The PDK used here is IHP SG13G2 with a modified .lib file: the timing, capacitance and power values were changed, while the .lef, .gds and wire RC files are unchanged. All results below are for the modified .lib, and differ from what the original PDK gives.

[src/rtl/sequential_divider_8_bit.sv]
// Restoring divider: one quotient bit per clock.
// B==0 short-circuits to DONE with an all-ones quotient.
module sequential_divider_8_bit #(
  parameter int DIVIDEND_W = 8,
  parameter int DIVISOR_W  = 4
) (
  input  logic                  clk,
  input  logic                  rst,
  input  logic                  start,
  input  logic [DIVIDEND_W-1:0] A,
  input  logic [DIVISOR_W-1:0]  B,
  output logic [DIVIDEND_W-1:0] Q,
  output logic [DIVISOR_W-1:0]  R,
  output logic                  busy,
  output logic                  done,
  output logic                  div_by_zero
);

  localparam int CW = (DIVIDEND_W > 1) ? $clog2(DIVIDEND_W) : 1;

  typedef enum logic [1:0] {
    S_IDLE,
    S_CALC,
    S_DONE
  } state_t;

  state_t                state_q, state_d;
  logic [DIVIDEND_W-1:0] dvd_q, dvd_d;
  logic [DIVISOR_W:0]    rem_q, rem_d;
  logic [CW-1:0]         cnt_q, cnt_d;
  logic [DIVISOR_W-1:0]  b_q, b_d;
  logic [DIVIDEND_W-1:0] q_q, q_d;
  logic [DIVISOR_W-1:0]  r_q, r_d;
  logic                  dbz_q, dbz_d;

  logic [DIVISOR_W:0]    rem_sh;
  logic [DIVISOR_W:0]    rem_nx;
  logic                  qbit;
  logic [DIVIDEND_W-1:0] dvd_nx;

  // One restoring step: shift in the dividend MSB, subtract if it fits.
  always_comb begin
    rem_sh = {rem_q[DIVISOR_W-1:0], dvd_q[DIVIDEND_W-1]};
    qbit   = 1'b0;
    rem_nx = rem_sh;
    if (rem_sh >= {1'b0, b_q}) begin
      qbit   = 1'b1;
      rem_nx = rem_sh - {1'b0, b_q};
    end
    dvd_nx = {dvd_q[DIVIDEND_W-2:0], qbit};
  end

  // Next-state and register updates for the handshake FSM.
  always_comb begin
    state_d = state_q;
    dvd_d   = dvd_q;
    rem_d   = rem_q;
    cnt_d   = cnt_q;
    b_d     = b_q;
    q_d     = q_q;
    r_d     = r_q;
    dbz_d   = dbz_q;
    case (state_q)
      S_CALC: begin
        dvd_d = dvd_nx;
        rem_d = rem_nx;
        cnt_d = cnt_q + 1'b1;
        if (cnt_q == CW'(DIVIDEND_W - 1)) begin
          q_d     = dvd_nx;
          r_d     = rem_nx[DIVISOR_W-1:0];
          dbz_d   = 1'b0;
          cnt_d   = '0;
          state_d = S_DONE;
        end
      end
      default: begin
        if (start) begin
          b_d   = B;
          dbz_d = 1'b0;
          if (B == '0) begin
            q_d     = '1;
            r_d     = '0;
            dbz_d   = 1'b1;
            state_d = S_DONE;
          end else begin
            dvd_d   = A;
            rem_d   = '0;
            cnt_d   = '0;
            state_d = S_CALC;
          end
        end else begin
          state_d = S_IDLE;
        end
      end
    endcase
  end

  // State and datapath registers, cleared asynchronously.
  always_ff @(posedge clk or posedge rst) begin
    if (rst) begin
      state_q <= S_IDLE;
      dvd_q   <= '0;
      rem_q   <= '0;
      cnt_q   <= '0;
      b_q     <= '0;
      q_q     <= '0;
      r_q     <= '0;
      dbz_q   <= 1'b0;
    end else begin
      state_q <= state_d;
      dvd_q   <= dvd_d;
      rem_q   <= rem_d;
      cnt_q   <= cnt_d;
      b_q     <= b_d;
      q_q     <= q_d;
      r_q     <= r_d;
      dbz_q   <= dbz_d;
    end
  end

  assign Q           = q_q;
  assign R           = r_q;
  assign busy        = (state_q == S_CALC);
  assign done        = (state_q == S_DONE);
  assign div_by_zero = dbz_q;

endmodule

[config.mk]
export PLATFORM = ihp-sg13g2
export DESIGN_NAME = sequential_divider_8_bit
export DESIGN_NICKNAME = d
export VERILOG_FILES = /design/src/rtl/sequential_divider_8_bit.sv
export SDC_FILE = /design/constraint.sdc
export NUM_CORES = 1
export LEC_CHECK = 0
export BUFFER_PORTS_ARGS = -buffer_cell sg13g2_buf_2
export CORE_MARGIN = 20
export CORE_UTILIZATION = 40
export CTS_BUF_LIST = sg13g2_buf_4
export CTS_CLUSTER_DIAMETER = 80
export DETAILED_ROUTE_END_ITERATION = 10
export LIB_FILES = /design/modified/sg13g2_stdcell_typ_1p20V_25C.lib
export PLACE_DENSITY = 0.66
export SLEW_MARGIN = 25
export SYNTH_ARGS = -nofsm -noshare
export SYNTH_HDL_FRONTEND = slang
export SYNTH_SLANG_ARGS = --single-unit
[constraint.sdc]
create_clock -name clk -period 2.3 [get_ports clk]
set_clock_uncertainty 0.2 [all_clocks]
set_input_delay 0 -clock clk [delete_from_list [all_inputs] [get_ports clk]]
set_output_delay 0 -clock clk [all_outputs]
set_load 0.01 [all_outputs]
[ihp-sg13g2_excerpts/config.mk]
# Excerpt of ihp-sg13g2/config.mk
# A value set with ?= is a default, which the design's own settings replace.
export DONT_USE_CELLS += \
sg13g2_lgcp_1 \
sg13g2_sighold \
sg13g2_slgcp_1 \
sg13g2_dfrbp_2
export MIN_ROUTING_LAYER    ?= Metal2
export MAX_ROUTING_LAYER    ?= Metal5
[ihp-sg13g2_excerpts/tech.lef]
# Excerpt of ihp-sg13g2/lef/sg13g2_tech.lef
LAYER Metal1
  TYPE ROUTING ;
  DIRECTION HORIZONTAL ;
  PITCH 0.42 ;
  WIDTH 0.16 ;
END Metal1
LAYER Metal2
  TYPE ROUTING ;
  DIRECTION VERTICAL ;
  PITCH 0.48 ;
  WIDTH 0.20 ;
END Metal2
LAYER Metal3
  TYPE ROUTING ;
  DIRECTION HORIZONTAL ;
  PITCH 0.42 ;
  WIDTH 0.20 ;
END Metal3
LAYER Metal4
  TYPE ROUTING ;
  DIRECTION VERTICAL ;
  PITCH 0.48 ;
  WIDTH 0.20 ;
END Metal4
LAYER Metal5
  TYPE ROUTING ;
  DIRECTION HORIZONTAL ;
  PITCH 0.42 ;
  WIDTH 0.20 ;
END Metal5
# Excerpt of ihp-sg13g2/lef/sg13g2_stdcell.lef
SITE CoreSite
  CLASS CORE ;
  SIZE 0.48 BY 3.78 ;
END CoreSite
[ihp-sg13g2_excerpts/setRC.tcl]
# Excerpt of ihp-sg13g2/setRC.tcl
# Resistance in kohm and capacitance in pF, per um of wire. Final timing uses extracted values instead.
set_layer_rc -layer Metal2 -resistance 2.53519E-03 -capacitance 1.69121E-04
set_layer_rc -layer Metal3 -resistance 1.54329E-03 -capacitance 1.82832E-04
set_layer_rc -layer Metal4 -resistance 6.31424E-04 -capacitance 1.66454E-04
set_layer_rc -layer Metal5 -resistance 6.84051E-04 -capacitance 8.57431E-05
set_wire_rc -signal -resistance 2.07259E-03 -capacitance 1.73072E-04
set_wire_rc -clock -resistance 2.48603E-03 -capacitance 1.44812E-04
[ihp-sg13g2_excerpts/modified/cells.lib]
/* Modified .lib (not the original IHP SG13G2 values) */
/* An excerpt, not the whole library; the values are the modified ones that the flow read. Cells:
   for some kinds of gate, the type with the most instances after synthesis of run 1. Some cells of
   the worst setup path after synthesis of run 1 are included. Delay tables are given for some arcs
   of that path, cut to the rows and columns near its slews and loads. Where several tables fit an
   arc's edges, the slowest sets its delay; tables that set no delay on this path are left out.
   Further tables are examples, with their first few index points only. Everything else is left out.
   */
/* /design/modified/sg13g2_stdcell_typ_1p20V_25C.lib (modified) */
library (sg13g2_stdcell_typ_1p20V_25C) {
  delay_model : table_lookup;
  capacitive_load_unit (1,pf);
  leakage_power_unit : "1pW";
  time_unit : "1ns";
  voltage_unit : "1V";
  input_threshold_pct_fall : 50;
  input_threshold_pct_rise : 50;
  nom_voltage : 1.2;
  output_threshold_pct_fall : 50;
  output_threshold_pct_rise : 50;
  slew_lower_threshold_pct_fall : 20;
  slew_lower_threshold_pct_rise : 20;
  slew_upper_threshold_pct_fall : 80;
  slew_upper_threshold_pct_rise : 80;
  power_lut_template (POWER_7x7ds1) {
    variable_1 : input_transition_time;
    variable_2 : total_output_net_capacitance;
  }
  lu_table_template (TIMING_DELAY_7x7ds1) {
    variable_1 : input_net_transition;
    variable_2 : total_output_net_capacitance;
  }
  power_lut_template (passive_POWER_7x1ds1) {
    variable_1 : input_transition_time;
  }
  cell (sg13g2_a22oi_1) {
    area : 10.8486;
    cell_leakage_power : 341.608;
    pin (Y) {
      direction : "output";
      function : "!((A1*A2)+(B1*B2))";
      max_capacitance : 0.3;
      timing () {
        related_pin : "A2";
        timing_sense : negative_unate;
        timing_type : combinational;
        when : "(A1 * B1)";
        cell_rise (TIMING_DELAY_7x7ds1) {
          index_1 ("0.0966, 0.174, 0.3294");
          index_2 ("0.001, 0.0234");
          values ( \
            "0.103324, 0.255325", \
            "0.124578, 0.287368", \
            "0.153191, 0.343892" \
          );
        }
      }
    }
    pin (A1) {
      direction : "input";
      capacitance : 0.00360019;
    }
    pin (A2) {
      direction : "input";
      capacitance : 0.003591;
    }
    pin (B1) {
      direction : "input";
      capacitance : 0.00352393;
    }
    pin (B2) {
      direction : "input";
      capacitance : 0.00349785;
    }
  }
  cell (sg13g2_and2_1) {
    area : 9.072;
    cell_leakage_power : 291.733;
    pin (X) {
      direction : "output";
      function : "(A*B)";
      max_capacitance : 0.3;
    }
    pin (A) {
      direction : "input";
      capacitance : 0.00274596;
    }
    pin (B) {
      direction : "input";
      capacitance : 0.00273901;
    }
  }
  cell (sg13g2_and2_2) {
    area : 10.8864;
    pin (X) {
      direction : "output";
      function : "(A*B)";
      max_capacitance : 0.6;
      timing () {
        related_pin : "A";
        timing_sense : positive_unate;
        timing_type : combinational;
        cell_fall (TIMING_DELAY_7x7ds1) {
          index_1 ("0.0966, 0.174, 0.3294, 0.6408");
          index_2 ("0.001, 0.0468");
          values ( \
            "0.193091, 0.309675", \
            "0.239944, 0.360186", \
            "0.30815, 0.436857", \
            "0.403095, 0.549464" \
          );
        }
      }
    }
    pin (A) {
      direction : "input";
      capacitance : 0.00274173;
    }
    pin (B) {
      direction : "input";
      capacitance : 0.00275748;
    }
  }
  cell (sg13g2_buf_1) {
    area : 7.2576;
    cell_leakage_power : 229.459;
    pin (X) {
      direction : "output";
      function : "A";
      max_capacitance : 0.3;
      timing () {
        related_pin : "A";
        timing_sense : positive_unate;
        timing_type : combinational;
        cell_rise (TIMING_DELAY_7x7ds1) {
          index_1 ("0.0186, 0.0966");
          index_2 ("0.001, 0.0234");
          values ( \
            "0.0631201, 0.14645", \
            "0.105377, 0.18952" \
          );
        }
      }
    }
    pin (A) {
      direction : "input";
      capacitance : 0.00201442;
    }
  }
  cell (sg13g2_dfrbpq_1) {
    area : 48.9888;
    cell_leakage_power : 694.302;
    pin (Q) {
      direction : "output";
      function : "IQ";
      max_capacitance : 0.3;
      timing () {
        related_pin : "CLK";
        timing_sense : non_unate;
        timing_type : rising_edge;
        cell_fall (TIMING_DELAY_7x7ds1) {
          index_1 ("0.0186, 0.0966");
          index_2 ("0.001, 0.0234, 0.039");
          values ( \
            "0.248399, 0.33668, 0.392407", \
            "0.308949, 0.397433, 0.453381" \
          );
        }
      }
    }
    pin (CLK) {
      direction : "input";
      capacitance : 0.00246502;
      internal_power () {
        rise_power (passive_POWER_7x1ds1) {
          index_1 ("0.0186, 0.0966, 0.174");
          values ( \
            "0.0117096, 0.0113001, 0.0113281" \
          );
        }
      }
    }
    pin (D) {
      direction : "input";
      capacitance : 0.00126346;
    }
    pin (RESET_B) {
      direction : "input";
      capacitance : 0.00452713;
    }
    ff (IQ,IQN) {
      clear : "RESET_B'";
      clocked_on : "CLK";
      next_state : "D";
    }
  }
  cell (sg13g2_inv_1) {
    area : 5.4432;
    cell_leakage_power : 144.907;
    pin (Y) {
      direction : "output";
      function : "!(A)";
      max_capacitance : 0.3;
    }
    pin (A) {
      direction : "input";
      capacitance : 0.0025807;
    }
  }
  cell (sg13g2_inv_4) {
    area : 10.8864;
    pin (Y) {
      direction : "output";
      function : "!(A)";
      max_capacitance : 1.2;
      timing () {
        related_pin : "A";
        timing_sense : negative_unate;
        timing_type : combinational;
        cell_rise (TIMING_DELAY_7x7ds1) {
          index_1 ("0.0186, 0.0966, 0.174");
          index_2 ("0.001, 0.0936");
          values ( \
            "0.0287412, 0.145185", \
            "0.0534335, 0.218137", \
            "0.0653099, 0.275785" \
          );
        }
      }
    }
    pin (A) {
      direction : "input";
      capacitance : 0.010099;
    }
  }
  cell (sg13g2_mux2_1) {
    area : 18.144;
    cell_leakage_power : 551.799;
    pin (X) {
      direction : "output";
      function : "(!S*A0)+(S*A1)";
      max_capacitance : 0.3;
      timing () {
        related_pin : "A0";
        timing_sense : positive_unate;
        timing_type : combinational;
        cell_rise (TIMING_DELAY_7x7ds1) {
          index_1 ("0.0186, 0.0966, 0.174");
          index_2 ("0.001, 0.0234");
          values ( \
            "0.10809, 0.204709", \
            "0.156678, 0.253753", \
            "0.189742, 0.288039" \
          );
        }
      }
      internal_power () {
        related_pin : "S";
        rise_power (POWER_7x7ds1) {
          index_1 ("0.0186, 0.0966, 0.174");
          index_2 ("0.001, 0.0234");
          values ( \
            "0.0061722, 0.00643101", \
            "0.00611009, 0.00635578", \
            "0.00608888, 0.00628642" \
          );
        }
      }
    }
    pin (A0) {
      direction : "input";
      capacitance : 0.00236347;
    }
    pin (A1) {
      direction : "input";
      capacitance : 0.00245192;
    }
    pin (S) {
      direction : "input";
      capacitance : 0.00429276;
    }
  }
  cell (sg13g2_nand2_1) {
    area : 7.2576;
    cell_leakage_power : 118.619;
    pin (Y) {
      direction : "output";
      function : "!(A*B)";
      max_capacitance : 0.3;
    }
    pin (A) {
      direction : "input";
      capacitance : 0.0026262;
    }
    pin (B) {
      direction : "input";
      capacitance : 0.00271009;
    }
  }
  cell (sg13g2_nand2b_2) {
    area : 14.5152;
    pin (Y) {
      direction : "output";
      function : "!(!A_N*B)";
      max_capacitance : 0.6;
      timing () {
        related_pin : "A_N";
        timing_sense : positive_unate;
        timing_type : combinational;
        cell_fall (TIMING_DELAY_7x7ds1) {
          index_1 ("0.0186, 0.0966");
          index_2 ("0.001, 0.0468");
          values ( \
            "0.167585, 0.374584", \
            "0.24355, 0.450996" \
          );
        }
      }
    }
    pin (A_N) {
      direction : "input";
      capacitance : 0.00200171;
    }
    pin (B) {
      direction : "input";
      capacitance : 0.00511025;
    }
  }
  cell (sg13g2_nand3_1) {
    area : 9.072;
    pin (Y) {
      direction : "output";
      function : "!(A*B*C)";
      max_capacitance : 0.3;
      timing () {
        related_pin : "C";
        timing_sense : negative_unate;
        timing_type : combinational;
        cell_fall (TIMING_DELAY_7x7ds1) {
          index_1 ("0.0186, 0.0966, 0.174");
          index_2 ("0.001, 0.0234");
          values ( \
            "0.113731, 0.383101", \
            "0.164957, 0.445288", \
            "0.198779, 0.497864" \
          );
        }
      }
    }
    pin (A) {
      direction : "input";
      capacitance : 0.00262059;
    }
    pin (B) {
      direction : "input";
      capacitance : 0.00273864;
    }
    pin (C) {
      direction : "input";
      capacitance : 0.00271104;
    }
  }
  cell (sg13g2_nand4_1) {
    area : 10.8864;
    pin (Y) {
      direction : "output";
      function : "!(A*B*C*D)";
      max_capacitance : 0.3;
      timing () {
        related_pin : "D";
        timing_sense : negative_unate;
        timing_type : combinational;
        cell_fall (TIMING_DELAY_7x7ds1) {
          index_1 ("0.0966, 0.174");
          index_2 ("0.001, 0.0234");
          values ( \
            "0.2165, 0.57707", \
            "0.251735, 0.623738" \
          );
        }
      }
    }
    pin (A) {
      direction : "input";
      capacitance : 0.00261264;
    }
    pin (B) {
      direction : "input";
      capacitance : 0.00273941;
    }
    pin (C) {
      direction : "input";
      capacitance : 0.00275645;
    }
    pin (D) {
      direction : "input";
      capacitance : 0.0027294;
    }
  }
  cell (sg13g2_nor2_1) {
    area : 7.2576;
    cell_leakage_power : 109.459;
    pin (Y) {
      direction : "output";
      function : "!(A+B)";
      max_capacitance : 0.3;
      timing () {
        related_pin : "A";
        timing_sense : negative_unate;
        timing_type : combinational;
        cell_rise (TIMING_DELAY_7x7ds1) {
          index_1 ("0.0186, 0.0966");
          index_2 ("0.001, 0.0234");
          values ( \
            "0.0734088, 0.302605", \
            "0.114819, 0.35707" \
          );
        }
      }
    }
    pin (A) {
      direction : "input";
      capacitance : 0.00279743;
    }
    pin (B) {
      direction : "input";
      capacitance : 0.00268554;
    }
  }
  cell (sg13g2_o21ai_1) {
    area : 9.072;
    cell_leakage_power : 316.6;
    pin (Y) {
      direction : "output";
      function : "!((A1+A2)*B1)";
      max_capacitance : 0.3;
      timing () {
        related_pin : "A1";
        timing_sense : negative_unate;
        timing_type : combinational;
        cell_rise (TIMING_DELAY_7x7ds1) {
          index_1 ("0.0186, 0.0966");
          index_2 ("0.001, 0.0234");
          values ( \
            "0.10561, 0.353331", \
            "0.15065, 0.404531" \
          );
        }
      }
      internal_power () {
        related_pin : "B1";
        rise_power (POWER_7x7ds1) {
          index_1 ("0.0186, 0.0966");
          index_2 ("0.001, 0.0234");
          values ( \
            "0.00126008, 0.0016422", \
            "0.00114597, 0.00146658" \
          );
        }
      }
    }
    pin (A1) {
      direction : "input";
      capacitance : 0.00316926;
    }
    pin (A2) {
      direction : "input";
      capacitance : 0.00314016;
    }
    pin (B1) {
      direction : "input";
      capacitance : 0.00301705;
    }
  }
  cell (sg13g2_or4_1) {
    area : 14.5152;
    cell_leakage_power : 158.86;
    pin (X) {
      direction : "output";
      function : "(A+B+C+D)";
      max_capacitance : 0.3;
      timing () {
        related_pin : "A";
        timing_sense : positive_unate;
        timing_type : combinational;
        cell_rise (TIMING_DELAY_7x7ds1) {
          index_1 ("0.0186, 0.0966, 0.174");
          index_2 ("0.001, 0.0234");
          values ( \
            "0.087815, 0.178348", \
            "0.143819, 0.234153", \
            "0.182519, 0.274459" \
          );
        }
      }
    }
    pin (A) {
      direction : "input";
      capacitance : 0.00248434;
    }
    pin (B) {
      direction : "input";
      capacitance : 0.00239726;
    }
    pin (C) {
      direction : "input";
      capacitance : 0.00236581;
    }
    pin (D) {
      direction : "input";
      capacitance : 0.002287;
    }
  }
  cell (sg13g2_xnor2_1) {
    area : 14.5152;
    cell_leakage_power : 313.575;
    pin (Y) {
      direction : "output";
      function : "!(A^B)";
      max_capacitance : 0.3;
      timing () {
        related_pin : "A";
        timing_sense : non_unate;
        timing_type : combinational;
        cell_rise (TIMING_DELAY_7x7ds1) {
          index_1 ("0.0186, 0.0966");
          index_2 ("0.001, 0.0234");
          values ( \
            "0.0728908, 0.249796", \
            "0.109797, 0.292901" \
          );
        }
      }
    }
    pin (A) {
      direction : "input";
      capacitance : 0.00477852;
    }
    pin (B) {
      direction : "input";
      capacitance : 0.00432506;
    }
  }
}
The following results are with the modified .lib, not the original.
* Cells and area after synthesis of run 1, for the excerpt's cell types
** Cells by type
- dfrbpq_1 :: count 34, area 1665.6 µm²
- nand2_1 :: count 24, area 174.2 µm²
- o21ai_1 :: count 20, area 181.4 µm²
- inv_1 :: count 20, area 108.9 µm²
- mux2_1 :: count 12, area 217.7 µm²
- a22oi_1 :: count 9, area 97.6 µm²
- nand3_1 :: count 9, area 81.6 µm²
- nand4_1 :: count 7, area 76.2 µm²
- buf_1 :: count 6, area 43.5 µm²
- nor2_1 :: count 6, area 43.5 µm²
- or4_1 :: count 2, area 29.0 µm²
- xnor2_1 :: count 2, area 29.0 µm²
- and2_1 :: count 2, area 18.1 µm²
- nand2b_2 :: count 1, area 14.5 µm²
- and2_2 :: count 1, area 10.9 µm²
- inv_4 :: count 1, area 10.9 µm²
- types not in the excerpt (16) :: count 37, area 433.6 µm²
- all cells :: count 193, area 3236.5 µm²

* Cell delays on the worst setup path before layout of run 1
No wires, ideal clock.
** Start of the path
- Path type :: reg-to-reg
- Clock arrival at the launching flip-flop :: 0.0000 ns
** Arc by arc
- dfrbpq_1 :: arc CLK -> Q, edge in and out rise -> fall, input slew 0.0000 ns, output load 0.0040 pF, cell delay 0.2459 ns, arrival at the output 0.2459 ns
- nand2b_2 :: arc A_N -> Y, edge in and out fall -> fall, input slew 0.0373 ns, output load 0.0131 pF, cell delay 0.2404 ns, arrival at the output 0.4863 ns
- inv_4 :: arc A -> Y, edge in and out fall -> rise, input slew 0.1183 ns, output load 0.0355 pF, cell delay 0.1229 ns, arrival at the output 0.6092 ns
- nand4_1 :: arc D -> Y, edge in and out rise -> fall, input slew 0.1018 ns, output load 0.0084 pF, cell delay 0.3374 ns, arrival at the output 0.9466 ns
- and2_2 :: arc A -> X, edge in and out fall -> fall, input slew 0.2776 ns, output load 0.0212 pF, cell delay 0.3410 ns, arrival at the output 1.2876 ns
- a22oi_1 :: arc A2 -> Y, edge in and out fall -> rise, input slew 0.0995 ns, output load 0.0028 pF, cell delay 0.1165 ns, arrival at the output 1.4041 ns
- nand3_1 :: arc C -> Y, edge in and out rise -> fall, input slew 0.0792 ns, output load 0.0013 pF, cell delay 0.1569 ns, arrival at the output 1.5610 ns
** At the end point
- Arrival time :: 1.5610 ns
- Required time :: 1.8579 ns
- Setup slack :: 0.2969 ns

The following results are with the modified .lib, not the original.
==> results.toml, run 1 <==
[outcome]
status = "finished, final reports clean"

[timing]
final-setup-viol-count = 0
setup_ws_ps = 97.5
max_slew.worst_pin.slew_ps = 375
fanout_violations = 0
maxSlewHeadroom = 0.850
max_freq_mhz = 454
fin_crit_ps = 2200
finalHoldViolCount = 0
finalCritPeriodShare = 0.958
rsz0062_at_grt = "true"
drv_slew = 0

[cts]
cts.path.max_buffers = 2
cts_tree = "done"
cts_made_buffers = 9
clock-root-buffer = "buf_4"
cts_sinks = 34
clk_pin_slew_ps = 50
htreeDepth = 3
clock_latency_ps = 280

[power_and_ir_drop]
power.total_mw = 2.45
power_leakage_nw = 451
peakVddDrop_mv = 6.18
cellPowerDensity_nw_per_um2 = 601

[global_route]
antenna_found_initial = 0
grt_pass1_wl_mm = 9.74
grt_pass1_vias = 1636
globalRoute.totalOverflow = 0
grt_max_degree = 9
grt.total_usage = 0.0515

[routing]
firstDrtPassIters = 4
vias = 1632
via_per_inst = 5.91
drt-total-wl_mm = 6.24
wl_per_cell_um = 22.6
drc = 0
postRouteAntennaNets = 0
dr.first_iter.drc_count = 145

[critical_path]
r2r_cells = 8
critPathArrivalTime_ps = 2080
crit_chain = "nand2b_2, inv_4, nand4_1, and2_2, buf_1, buf_2, buf_1, a22oi_1"
start_kind = "flop"
crit_path_end_kind = "flop"
cpPeakStageDelay_ps = 360
critPathMaxFanout = 7
cp_data_required_time_ps = 2170
cpMostUsedCell = "buf_1"
crit_path_top_delay_cell = "and2_2"
critical_path_class = "flop to flop"

[finish]
instances_no_fill = 276
postLayoutCoreUtil = 0.522
diodes = 0
n_fill_cell = 458
final_area_sq_um = 4080
syn_to_final_growth_pct = 25.9
final_nets = 287
drive_above_1_share = 0.199

[die]
fp.dieH_um = 130
dieWidth_um = 130
io_pins = 30
core_region_area_sq_um = 7800
start_util = 0.415
die_area_sq_um = 16900
row_count = 23
tap-cell-count = 0

[logic_synthesis]
synth_cell_types = 32
syn_inst = 193
ys_seq_elements = 34
synth_xor_area_frac = 0.0179
synth_compound_area_frac = 0.123
synth_area_sq_um = 3240
yosysSeqAreaShare = 0.515
syn_avg_cell_area_sq_um = 16.8
syn-num-nets = 208
synthMuxAreaShare = 0.0673
synth_simple_gate_area_frac = 0.209
yosysWarnings = 1
synth_comb_area_leader = "simple AND/OR/NAND/NOR gates"

[placed_design]
dp_slack_ps = 138
place_area_sq_um = 3610
place.gp.congestion = 0.492
placed_cells = 240
io_buffers = 29
hpwl_mm = 4.66

[hold_path]
hp-class = "input port to asynchronous set/reset pin"

[flow_run]
maxCapViolCount = 0
## Yosys cell counts
library cell / number / area share
xnor2_1: 2 / 0.0090
a221oi_1: 4 / 0.018
nor4_2: 2 / 0.013
o21ai_1: 20 / 0.056
nand2b_2: 1 / 0.0045
nor2b_1: 4 / 0.011
a22oi_1: 9 / 0.030
nand2b_1: 6 / 0.017
dfrbpq_1: 34 / 0.51
or4_1: 2 / 0.0090
nand4_1: 7 / 0.024
nand2_2: 1 / 0.0034
or2_1: 1 / 0.0028
mux2_1: 12 / 0.067
and2_2: 1 / 0.0034
inv_4: 1 / 0.0034
a21oi_1: 4 / 0.011
a21o_1: 2 / 0.0078
nor2_1: 6 / 0.013
and4_1: 1 / 0.0045
and2_1: 2 / 0.0056
nor2b_2: 1 / 0.0039
buf_8: 1 / 0.0073
nor4_1: 1 / 0.0034
inv_1: 20 / 0.034
nor3_1: 4 / 0.011
nand3_1: 9 / 0.025
buf_1: 6 / 0.013
buf_4: 1 / 0.0045
xor2_1: 2 / 0.0090
buf_2: 2 / 0.0056
nand2_1: 24 / 0.054
## cell usage in the layout, fill, tap and decap left out, drive strengths merged
cell / instances
nor4: 3
and4: 1
or2: 1
a221oi: 4
a21o: 2
nor3: 4
nand2b: 7
or4: 2
nor2: 6
nand4: 7
a21oi: 4
dlygate4sd3: 13
xor2: 2
dfrbpq: 34
buf: 74
nor2b: 5
a22oi: 9
xnor2: 2
nand3: 9
o21ai: 20
mux2: 12
nand2: 25
inv: 27
and2: 3
## final timing paths
check | slack (ps) | to | startpoint
max | 100 | Q[7] | state_q[1]
min | 50 | state_q[1] | rst
max reg2reg | 100 | Q[7] | state_q[1]
min reg2reg | 270 | Q[5] | Q[5]
max in group asynchronous | 1470 | R[1] | rst
min in group clk | 270 | Q[5] | Q[5]
## cell type report
type / count / area, sq um / area share
flip-flops and latches: 34 / 1670 / 0.409
multi-input cells: 128 / 1380 / 0.339
repair buffers: 78 / 744 / 0.183
clock buffers: 9 / 131 / 0.0321
inverters: 21 / 120 / 0.0294
clock inverters: 6 / 32.7 / 0.00801
## state kept, by name (all words and copies together), names as in the netlist
| signal | flops |
|---|---|
| div_by_zero | 1 |
| dvd_q | 8 |
| b_q | 4 |
| Q | 8 |
| state_q | 2 |
| R | 4 |
| rem_q | 4 |
| cnt_q | 3 |
## metal layers
metal	up-vias	track usage	wire length (um)
Metal4	0	0	176
Metal3	30	0.0808	2780
Metal5	-	0	0
Metal2	741	0.132	3280
Metal1	861	-	-
## metrics by stage
stage	hold WS (ps)	setup TNS, ps
floorplan	-4.65	0
global placement	96.8	0
detailed placement	99.4	0
CTS	56.2	0
global route	70.0	-22.6
finish	48.8	0
## cell families (layout without fill, tap and decap cells)
logic type / after synthesis / after routing
AND/OR/NAND/NOR: 73 / 73
buffers and inverters: 31 / 114
flip-flops: 34 / 34
AO/OA/AOI/OAI: 39 / 39
multiplexers: 12 / 12
XOR/XNOR: 4 / 4
## repair_timing
item,4_1_cts,5_1_grt
hold endpoints to repair,13,0
gates resized for setup,0,7
hold buffers,13,0
setup buffers,0,8
setup endpoints to repair,0,5
## where the power goes
| part | switching (mW) | internal (mW) |
|---|---|---|
| clock | 0.128 | 0.106 |
| sequential | 0.120 | 1.25 |
| combinational | 0.521 | 0.323 |
| total | 0.769 | 1.68 |
## worst max-delay path, delay by kind of cell (launching register included)
kind                   cells  cell delay [ps]
AO/OA/AOI/OAI              1              100
buffers and inverters      4              490
flip-flops                 1              290
AND/OR/NAND/NOR            3              920
Note: power is estimated with default switching activity, not from simulation.
==> run 2: changes to the inputs <==
Settings changed: CORE_MARGIN 20 to 17.
The following results are with the modified .lib, not the original.
==> run 2 against run 1 <==
  * Clock power rose by 2%
  * Power rose by 0.34%
  * First-iteration DRC count fell by 14%
  * Core utilization fell by 0.19 points
  * Wire length fell by 0.87%
  * Setup slack improved by 18 ps
  * Combinational power barely moved
  * Global-route usage rose by 0.67 points
  * Critical path type unchanged
  * Highest routed layer unchanged
==> results.toml, run 2 (same netlist as run 1, synthesis figures left out) <==
[finish]
final_nets = 283
mostFrequentLayoutCells = "33 x buf_2, 30 x dfrbpq_1, 30 x buf_1, 26 x inv_1, 24 x nand2_1"
syn_to_final_growth_pct = 24.8
diodes = 0
instances_no_fill = 272
n_fill_cell = 471
final_common_cell = "buf_2"
final_area_sq_um = 4040
drive_above_1_share = 0.213

[flow_run]
maxCapViolCount = 0

[placed_design]
placed_cells = 236
hpwl_mm = 4.67
dp_slack_ps = 110
place_area_sq_um = 3580
io_buffers = 29
place.gp.congestion = 0.504

[routing]
via_per_inst = 5.93
drt-total-wl_mm = 6.18
dr.max_layer_used = "Metal4"
wl_per_cell_um = 22.7
postRouteAntennaNets = 0
wl_metal3_mm = 2.73
vias = 1612
wl_metal2_mm = 3.29
dr_wl_metal4_um = 158
firstDrtPassIters = 4
dr.first_iter.drc_count = 124
drc = 0

[cts]
cts_made_buffers = 9
cts.path.max_buffers = 2
cts_sinks = 34
htreeDepth = 3
cts_tree = "done"
clk_pin_slew_ps = 50
clock_latency_ps = 290
clock-root-buffer = "buf_4"

[global_route]
grt_pass1_vias = 1627
antenna_found_initial = 0
grt_max_degree = 9
grt_pass1_wl_mm = 10.0
globalRoute.totalOverflow = 0
grt.total_usage = 0.0582

[critical_path]
start_kind = "flop"
critPathMaxFanout = 3
critPathArrivalTime_ps = 2050
cp_data_required_time_ps = 2170
r2r-start = "rem_q[0]"
r2r_cells = 8
critical_path_class = "flop to flop"
crit_path_end_kind = "flop"
r2r_slack_ps = 120
r2r_end = "rem_q[3]"

[timing]
final-setup-viol-count = 0
max_slew.worst_pin.slew_ps = 436
fin_crit_ps = 2180
holdWs_ps = 10.2
setup_ws_ps = 116
finalCritPeriodShare = 0.950
finalHoldViolCount = 0
fanout_violations = 0
drv_slew = 0
max_freq_mhz = 458
maxSlewHeadroom = 0.826
rsz0062_at_grt = "true"

[power_and_ir_drop]
p_switching_mw = 0.781
power.internal_mw = 1.68
swShare = 0.318
pwr-share-seq = 0.560
peakVddDrop_mv = 5.27
power.total_mw = 2.46
p_comb_frac = 0.342
p_clk_frac = 0.098
power_leakage_nw = 442
cellPowerDensity_nw_per_um2 = 609

[die]
die_area_sq_um = 15400
fp.dieH_um = 124
tap-cell-count = 0
core_region_area_sq_um = 7760
dieWidth_um = 124
start_util = 0.417
row_count = 23
io_pins = 30

[hold_path]
holdPathEnd = "dvd_q[6]"
whs_path_depth = 4
hp-start = "A[6]"
hp-class = "input port to flop"

[outcome]
status = "finished, final reports clean"
-- run 2: changes by cell type in the layout (fill, tap and decap cells not counted) --
cell	before	now
dfrbpq_1	33	30
dfrbpq_2	1	4
buf_1	32	30
dlygate4sd3_1	13	11
nand2b_1	4	5
nand2b_2	3	2
nor2_1	6	5
nor2_2	0	1
nor2b_1	3	4
nor2b_2	2	1
nor4_1	1	0
nor4_2	2	3
-- run 2: how the worst max path moves through the flow --
stage          startpoint  endpoint  slack, ps
5_1_grt          dvd_q[7]  rem_q[0]        -30
3_5_place_dp     rem_q[1]  dvd_q[0]        110
6_report         rem_q[0]  rem_q[3]        120
3_3_place_gp     rem_q[1]  dvd_q[0]        130
2_1_floorplan  state_q[1]      R[0]        300
4_1_cts              B[0]      R[3]         40
-- run 2: cell type report --
type                    count  area (sq um)  share of cell area
clock buffers               9           131              0.0323
clock inverters             6          32.7             0.00809
inverters                  21           120              0.0296
multi-input cells         128          1390               0.343
flip-flops and latches     34          1670               0.414
repair buffers             74           697               0.173
-- run 2: repair_timing --
item,in CTS,in global routing
resized for setup,0,10
hold buffers,11,0
setup buffers,0,10
hold endpoints to repair,11,0
setup endpoints to repair,0,12
-- run 2: critical path: stages (launching register included) --
cell	delay, ps
dfrbpq_1	300
nand2b_1	260
buf_1	150
buf_1	90
buf_1	110
a221oi_1	270
nor4_2	180
nor3_2	250
nand2_1	150
-- run 2: power by group through the flow --
stage	sequential [mW]	combinational [mW]	clock [mW]
floorplan	1.37	0.529	0
global placement	1.38	0.776	0
detailed placement	1.39	0.781	0
CTS	1.37	0.800	0.246
global route	1.40	0.955	0.269
finish	1.38	0.841	0.240
-- run 2: per-layer routing --
layer,vias to the layer above,global-route usage
Metal1,849,-
Metal2,725,0.150
Metal3,38,0.0894
Metal4,0,0.000928
Metal5,-,0
-- run 2: metrics by stage --
stage                     TNS (ps)  utilization
after floorplan                  0            -
after global placement           0        0.461
after detailed placement         0        0.461
after CTS                        0        0.505
after global routing         -46.8        0.520
final                            0        0.520
